===== src/rtl/spi_arb_pkg.sv =====
// Purpose: shared register map, STATUS bit position and FSM state encoding for spi_req_arbiter.
// Latency: n/a (definitions only).
// Backpressure: n/a.
package spi_arb_pkg;

  // Register offsets inside the SPI peripheral window
  localparam logic [31:0] TXDATA_OFF = 32'h0000_0000;
  localparam logic [31:0] STATUS_OFF = 32'h0000_0008;
  localparam logic [31:0] RXDATA_OFF = 32'h0000_000C;

  // STATUS[0] reads 1 while a shift is in progress
  localparam int STATUS_BUSY_BIT = 0;

  typedef enum logic [2:0] {
    ST_IDLE    = 3'd0,
    ST_WR_TX   = 3'd1,
    ST_POLL_AR = 3'd2,
    ST_POLL_R  = 3'd3,
    ST_GAP     = 3'd4,
    ST_RX_AR   = 3'd5,
    ST_RX_R    = 3'd6,
    ST_DONE    = 3'd7
  } state_e;

endpackage


===== src/rtl/spi_req_arbiter_rr_arbiter.sv =====
// Purpose: round-robin pick of the first active request at or after ptr_i (wrapping).
// Latency: purely combinational.
// Backpressure: none; the caller decides when to sample the grant.
module rr_arbiter #(
  parameter int N_REQ = 2,
  parameter int PW    = $clog2(N_REQ)
) (
  input  logic [N_REQ-1:0] req_i,
  input  logic [PW-1:0]    ptr_i,
  output logic [N_REQ-1:0] gnt_o,
  output logic [PW-1:0]    idx_o,
  output logic             vld_o
);

  logic [PW:0] scan_idx;

  // Walk the requesters starting at the pointer; the first hit wins
  always_comb begin
    gnt_o    = '0;
    idx_o    = '0;
    vld_o    = 1'b0;
    scan_idx = '0;
    for (int off = 0; off < N_REQ; off++) begin
      scan_idx = {1'b0, ptr_i} + (PW+1)'(off);
      if (scan_idx >= (PW+1)'(N_REQ)) begin
        scan_idx = scan_idx - (PW+1)'(N_REQ);
      end
      if (!vld_o && req_i[scan_idx[PW-1:0]]) begin
        vld_o                    = 1'b1;
        gnt_o[scan_idx[PW-1:0]]  = 1'b1;
        idx_o                    = scan_idx[PW-1:0];
      end
    end
  end

endmodule


===== src/rtl/spi_req_arbiter.sv =====
// Purpose: AXI-Lite master sharing one SPI peripheral among N_REQ requesters (write TX, poll, read RX).
// Latency: req sampled to done pulse is 9 cycles when each READY comes one cycle after VALID,
//          RVALID follows the AR handshake by one cycle, and STATUS is not busy on the first poll.
// Backpressure: every VALID holds with stable address/data until its READY; RREADY is only raised while a read is owed.
module spi_req_arbiter
  import spi_arb_pkg::*;
#(
  parameter int          N_REQ     = 2,
  parameter logic [31:0] BASE_ADDR = 32'h0000_0000,
  parameter int          POLL_GAP  = 4,
  parameter int          MAX_POLLS = 255
) (
  input  logic               ACLK,
  input  logic               ARESETn,
  input  logic [N_REQ-1:0]   req,
  input  logic [8*N_REQ-1:0] req_wdata,
  output logic [N_REQ-1:0]   gnt,
  output logic [N_REQ-1:0]   done,
  output logic [7:0]         rdata,
  output logic               err,
  output logic               AWVALID,
  input  logic               AWREADY,
  output logic [31:0]        AWADDR,
  output logic               WVALID,
  input  logic               WREADY,
  output logic [31:0]        WDATA,
  output logic               ARVALID,
  input  logic               ARREADY,
  output logic [31:0]        ARADDR,
  input  logic               RVALID,
  output logic               RREADY,
  input  logic [31:0]        RDATA
);

  localparam int         PW          = $clog2(N_REQ);
  localparam int         GW          = $clog2(POLL_GAP + 1);
  localparam logic [7:0] MAX_POLLS_W = 8'(MAX_POLLS);

  state_e             state_q;
  logic [PW-1:0]      owner_q;
  logic [PW-1:0]      rr_ptr_q, rr_ptr_d;
  logic [PW:0]        ptr_inc;
  logic [7:0]         poll_cnt_q, poll_cnt_d;
  logic [GW-1:0]      gap_cnt_q;
  logic [N_REQ-1:0]   gnt_q, done_q;
  logic               err_q;
  logic [7:0]         rdata_q;
  logic               awvalid_q, wvalid_q, arvalid_q, rready_q;
  logic [31:0]        awaddr_q, wdata_q, araddr_q;

  logic [N_REQ-1:0]   arb_gnt;
  logic [PW-1:0]      arb_idx;
  logic               arb_vld;
  logic               aw_clear, w_clear;
  logic               unused_rdata_hi;

  rr_arbiter #(
    .N_REQ (N_REQ),
    .PW    (PW)
  ) u_rr (
    .req_i (req),
    .ptr_i (rr_ptr_q),
    .gnt_o (arb_gnt),
    .idx_o (arb_idx),
    .vld_o (arb_vld)
  );

  // Next pointer is the requester after the current owner, wrapping at N_REQ
  assign ptr_inc    = {1'b0, owner_q} + (PW+1)'(1);
  assign rr_ptr_d   = (ptr_inc >= (PW+1)'(N_REQ)) ? '0 : ptr_inc[PW-1:0];
  assign poll_cnt_d = poll_cnt_q + 8'd1;

  // A write channel is finished once its VALID has already dropped or is handshaking now
  assign aw_clear = !awvalid_q || AWREADY;
  assign w_clear  = !wvalid_q  || WREADY;

  // Only the low byte of RDATA carries data and the busy flag
  assign unused_rdata_hi = ^RDATA[31:8];

  // Transaction sequencer: owns every registered output and the AXI channel state
  always_ff @(posedge ACLK or negedge ARESETn) begin
    if (!ARESETn) begin
      state_q    <= ST_IDLE;
      owner_q    <= '0;
      rr_ptr_q   <= '0;
      poll_cnt_q <= '0;
      gap_cnt_q  <= '0;
      gnt_q      <= '0;
      done_q     <= '0;
      err_q      <= 1'b0;
      rdata_q    <= '0;
      awvalid_q  <= 1'b0;
      wvalid_q   <= 1'b0;
      arvalid_q  <= 1'b0;
      rready_q   <= 1'b0;
      awaddr_q   <= '0;
      wdata_q    <= '0;
      araddr_q   <= '0;
    end else begin
      case (state_q)
        ST_IDLE: begin
          if (arb_vld) begin
            gnt_q      <= arb_gnt;
            owner_q    <= arb_idx;
            wdata_q    <= {24'h0, req_wdata[{arb_idx, 3'b000} +: 8]};
            awaddr_q   <= BASE_ADDR + TXDATA_OFF;
            awvalid_q  <= 1'b1;
            wvalid_q   <= 1'b1;
            poll_cnt_q <= '0;
            state_q    <= ST_WR_TX;
          end
        end
        ST_WR_TX: begin
          if (awvalid_q && AWREADY) awvalid_q <= 1'b0;
          if (wvalid_q && WREADY)   wvalid_q  <= 1'b0;
          if (aw_clear && w_clear) begin
            araddr_q  <= BASE_ADDR + STATUS_OFF;
            arvalid_q <= 1'b1;
            state_q   <= ST_POLL_AR;
          end
        end
        ST_POLL_AR: begin
          if (ARREADY) begin
            arvalid_q <= 1'b0;
            rready_q  <= 1'b1;
            state_q   <= ST_POLL_R;
          end
        end
        ST_POLL_R: begin
          if (RVALID && rready_q) begin
            rready_q <= 1'b0;
            if (!RDATA[STATUS_BUSY_BIT]) begin
              araddr_q  <= BASE_ADDR + RXDATA_OFF;
              arvalid_q <= 1'b1;
              state_q   <= ST_RX_AR;
            end else begin
              poll_cnt_q <= poll_cnt_d;
              if (poll_cnt_d == MAX_POLLS_W) begin
                // Peripheral never went idle: give up, report error with a zero byte
                done_q  <= gnt_q;
                gnt_q   <= '0;
                err_q   <= 1'b1;
                rdata_q <= '0;
                state_q <= ST_DONE;
              end else begin
                gap_cnt_q <= '0;
                state_q   <= ST_GAP;
              end
            end
          end
        end
        ST_GAP: begin
          if (gap_cnt_q == GW'(POLL_GAP - 1)) begin
            araddr_q  <= BASE_ADDR + STATUS_OFF;
            arvalid_q <= 1'b1;
            state_q   <= ST_POLL_AR;
          end else begin
            gap_cnt_q <= gap_cnt_q + GW'(1);
          end
        end
        ST_RX_AR: begin
          if (ARREADY) begin
            arvalid_q <= 1'b0;
            rready_q  <= 1'b1;
            state_q   <= ST_RX_R;
          end
        end
        ST_RX_R: begin
          if (RVALID && rready_q) begin
            rready_q <= 1'b0;
            rdata_q  <= RDATA[7:0];
            done_q   <= gnt_q;
            gnt_q    <= '0;
            err_q    <= 1'b0;
            state_q  <= ST_DONE;
          end
        end
        ST_DONE: begin
          done_q   <= '0;
          err_q    <= 1'b0;
          rr_ptr_q <= rr_ptr_d;
          state_q  <= ST_IDLE;
        end
        default: state_q <= ST_IDLE;
      endcase
    end
  end

  assign gnt     = gnt_q;
  assign done    = done_q;
  assign rdata   = rdata_q;
  assign err     = err_q;
  assign AWVALID = awvalid_q;
  assign AWADDR  = awaddr_q;
  assign WVALID  = wvalid_q;
  assign WDATA   = wdata_q;
  assign ARVALID = arvalid_q;
  assign ARADDR  = araddr_q;
  assign RREADY  = rready_q;

endmodule


===== config.mk =====
export PLATFORM = ihp-sg13g2
export DESIGN_NAME = spi_req_arbiter
export DESIGN_NICKNAME = d
export VERILOG_FILES = /design/src/rtl/spi_arb_pkg.sv /design/src/rtl/spi_req_arbiter_rr_arbiter.sv /design/src/rtl/spi_req_arbiter.sv
export SDC_FILE = /design/constraint.sdc
export NUM_CORES = 1
export LEC_CHECK = 0
export ABC_AREA = 1
export BUFFER_PORTS_ARGS = -buffer_cell sg13g2_buf_2
export CAP_MARGIN = 20
export CORE_MARGIN = 35
export CORE_UTILIZATION = 46
export CTS_BUF_LIST = sg13g2_buf_8 sg13g2_buf_16
export CTS_CLUSTER_SIZE = 6
export DETAILED_ROUTE_END_ITERATION = 12
export PLACE_DENSITY = 0.94
export SLEW_MARGIN = 5
export SYNTH_ARGS = -nofsm -noshare
export SYNTH_HDL_FRONTEND = slang
export SYNTH_SLANG_ARGS = --single-unit

===== constraint.sdc =====
create_clock -name ACLK -period 1.52 [get_ports ACLK]
set_input_delay 0.228 -clock ACLK [delete_from_list [all_inputs] [get_ports ACLK]]
set_output_delay 0.228 -clock ACLK [all_outputs]
set_load 0.05 [all_outputs]

==> flow_metrics.tcl, run 1 <==
set metrics [dict create \
    layout.nets 484 \
    globalRouteTotalUtil_pct 5.71 \
    crit_path_frequent_cell "sg13g2_nand2_1" \
    clkSinkCount 43 \
    ys_top_cells_by_count "sg13g2_buf_1 (89), sg13g2_nand2_1 (63), sg13g2_dfrbpq_1 (43)" \
    timing.slew.headroom_pct 90.4 \
    fillCellCount 519 \
    grt_setup_unrepaired "false" \
    post-dp-hpwl_mm 10.7 \
    post_synth_instance_area_um2 4510 \
    tritoncts.num_buffers 9 \
    clk_pin_slew_ns 0.03 \
    grt_pass1_wl_mm 17.3 \
    rr_startpoint "poll_cnt_q[2]$_DFFE_PN0P_" \
    worstPathArrival_ns 1.42 \
    insertion_delay_ns 0.17 \
    power_density_nw_per_um2 957 \
    grt.metal2_usage_pct 12.0 \
    dp_worst_setup_slack_ns 0.140 \
    placement.io_buffers 58 \
    drive_gt1_share_pct 17.9 \
    cts_tree "built" \
    data_required_time_of_the_critical_path_ns 1.57 \
    ir_drop_uv 8570 \
    clock_path_buffers 2 \
    post_synth.cell_area_avg_um2 13.1 \
    min_to "AWVALID$_DFFE_PN0P_" \
    synth_cell_type_count 24 \
    max_cap_violations 0 \
    cts-root-buf "sg13g2_buf_8" \
    max_stage_delay_ns 0.20 \
    worstSetupStartpointType "flip-flop" \
    place.gp.congestion 0.621 \
    synth_area_leaders "sg13g2_dfrbpq_1 (47%), sg13g2_buf_1 (14%), sg13g2_nand2_1 (10%)" \
    critPathMaxFanout 8 \
    grt-ovfl-total 0 \
    fp-row-count 25 \
    pin_count 169 \
    worstHoldPathCells 2 \
    tap_cells 0 \
    timing.final.hold_violations 0 \
    synthToLayoutAreaGrowth_pct 19.0 \
    cell_by_cell_listing_of_the_critical_path "nand2_1 > nor2_2 > nand3_1 > nand2_1 > nand3_1 > nand2_1 > nand3_1 > buf_1 > nand2_1 > nand2_1" \
    synth_seq_area_share_pct 46.7 \
    synth_ff_type "sg13g2_dfrbpq_1" \
    detailroute.via_count 2134 \
    total_leakage_power_nw 275 \
    global_route.peak_usage_layer "Metal2" \
    post-synth-top-count-cell "sg13g2_buf_1" \
    antennaDiodeCount 0 \
    status "complete, no violations" \
    cpMaxStageDelayCell "sg13g2_dfrbpq_1" \
    endpoint_kind "flip-flop" \
    detail_route.vias_per_cell 4.95 \
    drt_wl_total_mm 12.3 \
    first_global_vias 2273 \
    clock_tree.htree_level_count 3 \
    layout_utilization_pct 57.4 \
    critical_path.reg2reg.endpoint "rdata[1]$_DFFE_PN0P_" \
    min_path_type "input pin to flip-flop" \
    synth-seq-cells 43 \
    multi_input_area_um2 1550 \
    reg2reg_slack_ns 0.15 \
    drtAntennaViolNets 0 \
    drv_fanout 0 \
    synth-warning-count 1 \
    layout_worst_path_cycle_share_pct 90.1 \
    die-area_um2 28600 \
    number_of_endpoints_failing_setup_at_the_final_stage 0 \
    drt_pass1_iterations 4 \
    post-route-min-period_ns 1.37 \
    antenna_found_initial 0 \
    synth_cells 345 \
    place.detailed.instances 416 \
    hold_buffers 0 \
    die_width_um 169 \
    netlist.top_cell.by_area "sg13g2_dfrbpq_1" \
    final_critical_path_setup_slack_ns 0.151 \
    area_used_by_sequential_logic_in_the_layout_um2 2110 \
    cpLargestDelayFamily "simple AND/OR/NAND/NOR gates" \
    initial_core_util_pct 48.3 \
    timing_worst_setup_path_type "flip-flop to flip-flop" \
    drcViolationCount 0 \
    instances_no_fill 431 \
    reg2regPathDepth 10 \
    f_max_ghz 0.730 \
    cp.buffers_inverters 1 \
    core_area_um2 9340 \
    die_h_um 169 \
    worstHoldStart "AWREADY" \
    initial_drc_count 97 \
    post_drt_wl_per_cell_um 28.5 \
    maxSlewViolCount 0 \
    grt_max_degree 9 \
    grtUsagemetal4_pct 0 \
    grtUsagemetal3_pct 10.9 \
    slew_worst_pin_ns 0.241 \
    timing.setup.tns_ns 0 \
    synth_largest_type_area_fraction_pct 46.7 \
    worst_clock_skew_ns 0.00337 \
]
## cells in the final DEF, fill, tap and decap left out, types with 2 or more instances in the layout
cell and count:
sg13g2_nor3_2 2, sg13g2_nand2b_1 2, sg13g2_xnor2_1 2, sg13g2_buf_2 59, sg13g2_nor2_1 23, sg13g2_dfrbpq_1 43
sg13g2_o21ai_1 28, sg13g2_a22oi_1 7, sg13g2_nand4_1 11, sg13g2_a21oi_1 7, sg13g2_nor3_1 6, sg13g2_inv_1 33
sg13g2_buf_8 9, sg13g2_nor2_2 2, sg13g2_nor2b_1 5, sg13g2_buf_1 19, sg13g2_tielo 86, sg13g2_nand2_1 63
sg13g2_nand3_1 16, sg13g2_nand2_2 3
## repair_timing
action	4_1_cts	5_1_grt
setup buffers	0	1
endpoints found under the setup margin	0	6
gates resized for setup	0	1
## metal layers
| metal | part of all wire (%) | routed length [µm] |
|---|---|---|
| Metal5 | 0 | 0 |
| Metal4 | 1.6 | 194 |
| Metal3 | 52 | 6390 |
| Metal2 | 46 | 5700 |
## power by group
group | switching (W) | internal [W]
sequential | 0.000176 | 0.00217
clock | 0.000293 | 0.000445
combinational | 0.00151 | 0.000539
## worst max path at each step
stage / start / endpoint / slack, ns / cells past startpoint
floorplan: state_q[0]$_DFFE_PN0P_ / poll_cnt_q[3]$_DFFE_PN0P_ / 0.38 / 9
global placement: state_q[1]$_DFFE_PN0P_ / poll_cnt_q[3]$_DFFE_PN0P_ / 0.17 / 8
detailed placement: state_q[1]$_DFFE_PN0P_ / poll_cnt_q[7]$_DFFE_PN0P_ / 0.14 / 8
CTS: state_q[1]$_DFFE_PN0P_ / poll_cnt_q[7]$_DFFE_PN0P_ / 0.11 / 8
global route: poll_cnt_q[2]$_DFFE_PN0P_ / rdata[1]$_DFFE_PN0P_ / 0.002 / 10
finish: poll_cnt_q[2]$_DFFE_PN0P_ / rdata[1]$_DFFE_PN0P_ / 0.15 / 10
## through the flow
| step | hold slack [ns] | instance area (µm²) | power, W |
|---|---|---|---|
| final | 0.213 | 5370 | 0.00513 |
| after global routing | 0.200 | 5370 | 0.00541 |
| after CTS | 0.205 | 5350 | 0.00513 |
| after detailed placement | 0.280 | 5110 | 0.00438 |
| after global placement | 0.272 | 5110 | 0.00430 |
| after floorplan | 0.268 | 5130 | 0.00386 |
## kinds of logic (layout without fill, tap and decap cells)
| logic type | count (synthesis) | in the layout | synth area share, % |
|---|---|---|---|
| AOI/OAI and AO/OA | 43 | 43 | 9.01 |
| xor gates and xnor gates | 2 | 2 | 0.644 |
| and+or+nand+nor | 135 | 135 | 24.7 |
| DFF | 43 | 43 | 46.7 |
| other | 1 | 86 | 0.161 |
| buffers and inverters | 121 | 122 | 18.8 |
## final cells by class
class / count / share of cell area [%]
timing repair buffer: 79 / 12.8
multi-input combinational: 180 / 28.9
tie: 86 / 11.6
sequential: 43 / 39.2
clock inverter: 5 / 0.507
clock buffer: 9 / 3.96
inverter: 29 / 2.97
## registers in the layout, indices dropped and copies added (netlist names), 2 cells and up
| signal | flops |
|---|---|
| ARADDR | 2 |
| WDATA | 8 |
| done | 2 |
| gap_cnt_q | 3 |
| gnt | 2 |
| poll_cnt_q | 8 |
| rdata | 8 |
| state_q | 3 |
Note: power is estimated with default switching activity, not from simulation.
==> run 2: changes to the inputs <==
--- a/config.mk
+++ b/config.mk
@@ -5,7 +5,7 @@
 export SDC_FILE = /design/constraint.sdc
 export NUM_CORES = 1
 export LEC_CHECK = 0
-export ABC_AREA = 1
+export ABC_AREA = 0
 export BUFFER_PORTS_ARGS = -buffer_cell sg13g2_buf_2
 export CAP_MARGIN = 20
 export CORE_MARGIN = 35
@@ -13,7 +13,8 @@
 export CTS_BUF_LIST = sg13g2_buf_8 sg13g2_buf_16
 export CTS_CLUSTER_SIZE = 6
 export DETAILED_ROUTE_END_ITERATION = 12
-export PLACE_DENSITY = 0.94
+export PLACE_DENSITY = 0.93
+export SKIP_LAST_GASP = 1
 export SLEW_MARGIN = 5
 export SYNTH_ARGS = -nofsm -noshare
 export SYNTH_HDL_FRONTEND = slang
==> flow_metrics.tcl, run 2 <==
set metrics [dict create \
    rr_startpoint "state_q[0]$_DFFE_PN0P_" \
    maxSlewViolCount 0 \
    status "complete, no violations" \
    critPathMaxFanout 8 \
    synth_cells 321 \
    drcViolationCount 0 \
    die_width_um 171 \
    post-route-min-period_ns 1.36 \
    antennaDiodeCount 0 \
    worst_clock_skew_ns 0.00362 \
    max_cap_violations 0 \
    core_area_um2 9530 \
    pin_count 169 \
    synth_cell_type_count 32 \
    timing.slew.headroom_pct 89.7 \
    drv_fanout 0 \
    antenna_found_initial 0 \
    grt_pass1_wl_mm 17.2 \
    grt_setup_unrepaired "false" \
    number_of_endpoints_failing_setup_at_the_final_stage 0 \
    drt_wl_total_mm 12.5 \
    grt-ovfl-total 0 \
    post-dp-hpwl_mm 10.8 \
    cell_by_cell_listing_of_the_critical_path "nand3b_1 > nor4_2 > a21oi_2 > buf_1 > a22oi_1 > inv_1" \
    netlist.top_cell.by_area "sg13g2_dfrbpq_1" \
    timing.critical_path.to "rdata[2]$_DFFE_PN0P_" \
    post_synth_instance_area_um2 4700 \
    post-synth-top-count-cell "sg13g2_buf_1" \
    tritoncts.num_buffers 9 \
    tap_cells 0 \
    mostFrequentLayoutCell "sg13g2_tielo" \
    timing.setup.tns_ns 0 \
    power_density_nw_per_um2 904 \
    cp.buffers_inverters 2 \
    worstSetupPathDepth 6 \
    min_path_type "input pin to flip-flop" \
    clk_pin_slew_ns 0.03 \
    timing.final.hold_violations 0 \
    worstSetupStartpointType "flip-flop" \
    drtAntennaViolNets 0 \
    layout.nets 453 \
    clock_path_buffers 2 \
    layout_worst_path_cycle_share_pct 89.7 \
    slew_worst_pin_ns 0.257 \
    total_leakage_power_nw 285 \
    p_total_w 0.00495 \
    timing_worst_setup_path_type "flip-flop to flip-flop" \
    post_synth.cell_area_avg_um2 14.6 \
    detailroute.via_count 2103 \
    synth_seq_area_share_pct 44.9 \
    crit_start "state_q[0]$_DFFE_PN0P_" \
    worstPathArrival_ns 1.42 \
    detail_route.vias_per_cell 5.26 \
    clkSinkCount 43 \
    die_h_um 171 \
    cts_tree "built" \
    cpMaxStageDelayCell "sg13g2_dfrbpq_1" \
    hold_buffers 0 \
    drive_gt1_share_pct 18.8 \
    max_stage_delay_ns 0.27 \
    drt_pass1_iterations 4 \
    cpLargestDelayFamily "simple AND/OR/NAND/NOR gates" \
    place.gp.congestion 0.600 \
    initial_core_util_pct 49.3 \
    fp-row-count 25 \
    cts-root-buf "sg13g2_buf_8" \
    insertion_delay_ns 0.17 \
    post_drt_wl_per_cell_um 31.1 \
    synth-seq-cells 43 \
    final_cell_mix "sg13g2_tielo (86), sg13g2_buf_2 (60), sg13g2_dfrbpq_1 (43)" \
    placement.io_buffers 58 \
    reg2reg_slack_ns 0.16 \
    synth_largest_type_area_fraction_pct 44.9 \
    reg2regPathDepth 6 \
    post_cts_resized 0 \
    ys_top_cells_by_count "sg13g2_buf_1 (93), sg13g2_dfrbpq_1 (43), sg13g2_o21ai_1 (22)" \
    f_max_ghz 0.733 \
    endpoint_kind "flip-flop" \
    initial_drc_count 139 \
    first_global_vias 2222 \
    synth_ff_type "sg13g2_dfrbpq_1" \
    instances_no_fill 400 \
    critical_path.reg2reg.endpoint "rdata[2]$_DFFE_PN0P_" \
    ir_drop_uv 8480 \
    synth-warning-count 1 \
    post-cts-setup-buffer-count 0 \
    synth_area_leaders "sg13g2_dfrbpq_1 (45%), sg13g2_buf_1 (14%), sg13g2_mux2_1 (7.3%)" \
    data_required_time_of_the_critical_path_ns 1.57 \
    place.detailed.instances 386 \
    grt_max_degree 9 \
    clock_tree.htree_level_count 3 \
    die-area_um2 29300 \
    synthToLayoutAreaGrowth_pct 16.6 \
    globalRouteTotalUtil_pct 5.57 \
]
-- run 2: power breakdown --
part           switching [W]  internal (W)  total (W)
Sequential          0.000192       0.00211    0.00230
Clock               0.000289      0.000444   0.000733
Combinational        0.00132      0.000591    0.00191
Total                0.00180       0.00315    0.00495
-- run 2: final cells by class --
class / count / area, µm²
clock inverter: 5 / 27.2
fill: 498 / 4050
timing repair buffer: 77 / 668
inverter: 20 / 109
clock buffer: 9 / 212
sequential: 43 / 2110
tie: 86 / 624
multi-input combinational: 160 / 1730
-- run 2: worst min-delay path by stage --
stage	start	to	slack [ns]	depth (start not counted)
global route	RDATA[5]	rdata[5]$_DFFE_PN0P_	0.25	3
global placement	owner_q$_DFFE_PN0P_	rr_ptr_q$_DFFE_PN0P_	0.26	1
CTS	RDATA[7]	rdata[7]$_DFFE_PN0P_	0.25	3
finish	RDATA[7]	rdata[7]$_DFFE_PN0P_	0.26	3
detailed placement	owner_q$_DFFE_PN0P_	rr_ptr_q$_DFFE_PN0P_	0.28	1
floorplan	owner_q$_DFFE_PN0P_	rr_ptr_q$_DFFE_PN0P_	0.26	1
-- run 2: per-layer routing --
| metal | routed length [µm] | vias up | GRT usage [%] |
|---|---|---|---|
| Metal2 | 5390 | 962 | 11.3 |
| Metal3 | 6820 | 48 | 11.0 |
| Metal1 | - | 1093 | - |
| Metal4 | 250 | 0 | 0 |
| Metal5 | 0 | - | 0 |
-- run 2: tightest hold or removal path: cells and delay by family --
kind	cells	cell delay (ns)
buffers and inverters	2	0.09
AOI/OAI and AO/OA	1	0.08
-- run 2: cell families after synthesis --
kind of cell | synth area share (%)
and+or+nand+nor | 14.9
other | 0.155
DFF | 44.9
buffers and inverters | 18.2
AOI/OAI and AO/OA | 13.6
muxes | 7.34
xor gates and xnor gates | 0.927
-- run 2: metrics by stage --
step | setup slack, ns | util, % | hold WS, ns | cell area (µm²)
after global placement | 0.232 | 55.0 | 0.264 | 5230
after floorplan | 0.305 | - | 0.257 | 5310
after detailed placement | 0.185 | 55.0 | 0.280 | 5230
after CTS | 0.167 | 57.5 | 0.248 | 5470
after global routing | 0.0558 | 57.5 | 0.254 | 5470
final | 0.156 | 57.5 | 0.258 | 5470
==> run 3: changes to the inputs <==
--- a/config.mk
+++ b/config.mk
@@ -8,6 +8,7 @@
 export ABC_AREA = 0
 export BUFFER_PORTS_ARGS = -buffer_cell sg13g2_buf_2
 export CAP_MARGIN = 20
+export CORE_ASPECT_RATIO = 0.8
 export CORE_MARGIN = 35
 export CORE_UTILIZATION = 46
 export CTS_BUF_LIST = sg13g2_buf_8 sg13g2_buf_16
==> flow_metrics.tcl, run 3 (synthesis gave the netlist of run 2 again) <==
set metrics [dict create \
    drt_pass1_iterations 4 \
    data_required_time_of_the_critical_path_ns 1.57 \
    post-dp-hpwl_mm 10.8 \
    first_global_vias 2129 \
    initial_core_util_pct 47.9 \
    pin_count 169 \
    placement.io_buffers 58 \
    grt_max_degree 9 \
    min_path_type "input pin to flip-flop" \
    multi_input_area_um2 1730 \
    status "complete, no violations" \
    f_max_ghz 0.732 \
    cts_tree "built" \
    grt_pass1_wl_mm 17.0 \
    drcViolationCount 0 \
    timing_worst_setup_path_type "flip-flop to flip-flop" \
    worst_clock_skew_ns 0.00256 \
    placement_stage_cell_area_um2 5230 \
    drt_wl_total_mm 12.5 \
    stdcell_area_um2 5470 \
    worstPathArrival_ns 1.42 \
    insertion_delay_ns 0.17 \
    clkSinkCount 43 \
    post_drt_wl_per_cell_um 31.3 \
    layout_worst_path_cycle_share_pct 89.9 \
    detailroute.via_count 2101 \
    drive_gt1_share_pct 19.0 \
    die_h_um 160 \
    max_cap_violations 0 \
    timing.slew.headroom_pct 89.4 \
    grt_setup_unrepaired "false" \
    grt-ovfl-total 0 \
    clock_path_buffers 2 \
    globalRouteTotalUtil_pct 5.39 \
    initial_drc_count 110 \
    cts-root-buf "sg13g2_buf_8" \
    final_cell_mix "sg13g2_tielo (86), sg13g2_buf_2 (61), sg13g2_dfrbpq_1 (43)" \
    tap_cells 0 \
    place.gp.congestion 0.582 \
    post-cts-setup-buffer-count 0 \
    timing.final.hold_violations 0 \
    hold_buffers 0 \
    maxSlewViolCount 0 \
    number_of_endpoints_failing_setup_at_the_final_stage 0 \
    drtAntennaViolNets 0 \
    area_used_by_sequential_logic_in_the_layout_um2 2110 \
    p_total_w 0.00495 \
    clk_pin_slew_ns 0.03 \
    clock_tree.htree_level_count 3 \
    synthToLayoutAreaGrowth_pct 16.5 \
    antenna_found_initial 0 \
    endpoint_kind "flip-flop" \
    detail_route.vias_per_cell 5.27 \
    antennaDiodeCount 0 \
    drv_fanout 0 \
    mostFrequentLayoutCell "sg13g2_tielo" \
    slew_worst_pin_ns 0.265 \
    fillCellCount 520 \
    timing.setup.tns_ns 0 \
    total_leakage_power_nw 303 \
    tritoncts.num_buffers 9 \
    worstSetupStartpointType "flip-flop" \
    die-area_um2 29300 \
    die_width_um 183 \
    core_area_um2 9810 \
    critPathMaxFanout 7 \
    ir_drop_uv 7760 \
    power_density_nw_per_um2 905 \
    post_cts_resized 0 \
    fp-row-count 23 \
    layout.nets 452 \
    post-route-min-period_ns 1.37 \
]
-- run 3: cell count changes in the layout (fill, tap and decap cells not counted) --
cell / delta
sg13g2_buf_1: -2
sg13g2_buf_2: +1
-- run 3: final timing paths --
| check | start | end | slack, ns | cells past startpoint |
|---|---|---|---|---|
| setup reg to reg | state_q[0]$_DFFE_PN0P_ | rdata[3]$_DFFE_PN0P_ | 0.15 | 6 |
| min in group asynchronous | ARESETn | WDATA[5]$_DFFE_PN0P_ | 0.28 | 1 |
| hold / removal | RDATA[2] | rdata[2]$_DFFE_PN0P_ | 0.26 | 3 |
| hold reg to reg | owner_q$_DFFE_PN0P_ | rr_ptr_q$_DFFE_PN0P_ | 0.28 | 1 |
| setup / recovery | state_q[0]$_DFFE_PN0P_ | rdata[3]$_DFFE_PN0P_ | 0.15 | 6 |
| max in group asynchronous | ARESETn | owner_q$_DFFE_PN0P_ | 0.75 | 3 |
-- run 3: critical path, cell delays in order (launching register included) --
cell             delay [ns]
sg13g2_dfrbpq_1        0.24
sg13g2_nand3b_1        0.22
sg13g2_nor4_2          0.30
sg13g2_a21oi_2         0.20
sg13g2_buf_1           0.14
sg13g2_a22oi_1         0.10
sg13g2_inv_1           0.05
-- run 3: per-stage QoR --
stage	hold slack [ns]	instances	setup slack [ns]	util, %
after floorplan	0.257	406	0.305	-
after global placement	0.265	385	0.257	53.3
after detailed placement	0.268	385	0.206	53.3
after CTS	0.246	399	0.171	55.8
after global routing	0.266	399	0.0487	55.8
final	0.256	399	0.154	55.8
-- run 3: layout make-up --
type,instances,share of cell area [%]
clock buffers,9,3.88
clock inverters,5,0.498
inverters,20,1.99
multi-input cells,160,31.6
flip-flops and latches,43,38.5
tie cells,86,11.4
repair buffers,76,12.1
-- run 3: where the power goes --
part	switching [W]	internal, W	total [W]
Sequential	0.000182	0.00211	0.00229
Clock	0.000290	0.000445	0.000735
Combinational	0.00133	0.000591	0.00192
-- run 3: metal layers --
layer	wire length (µm)	GRT usage, %
Metal5	0	0
Metal4	115	0
Metal3	6050	9.43
Metal2	6330	12.4
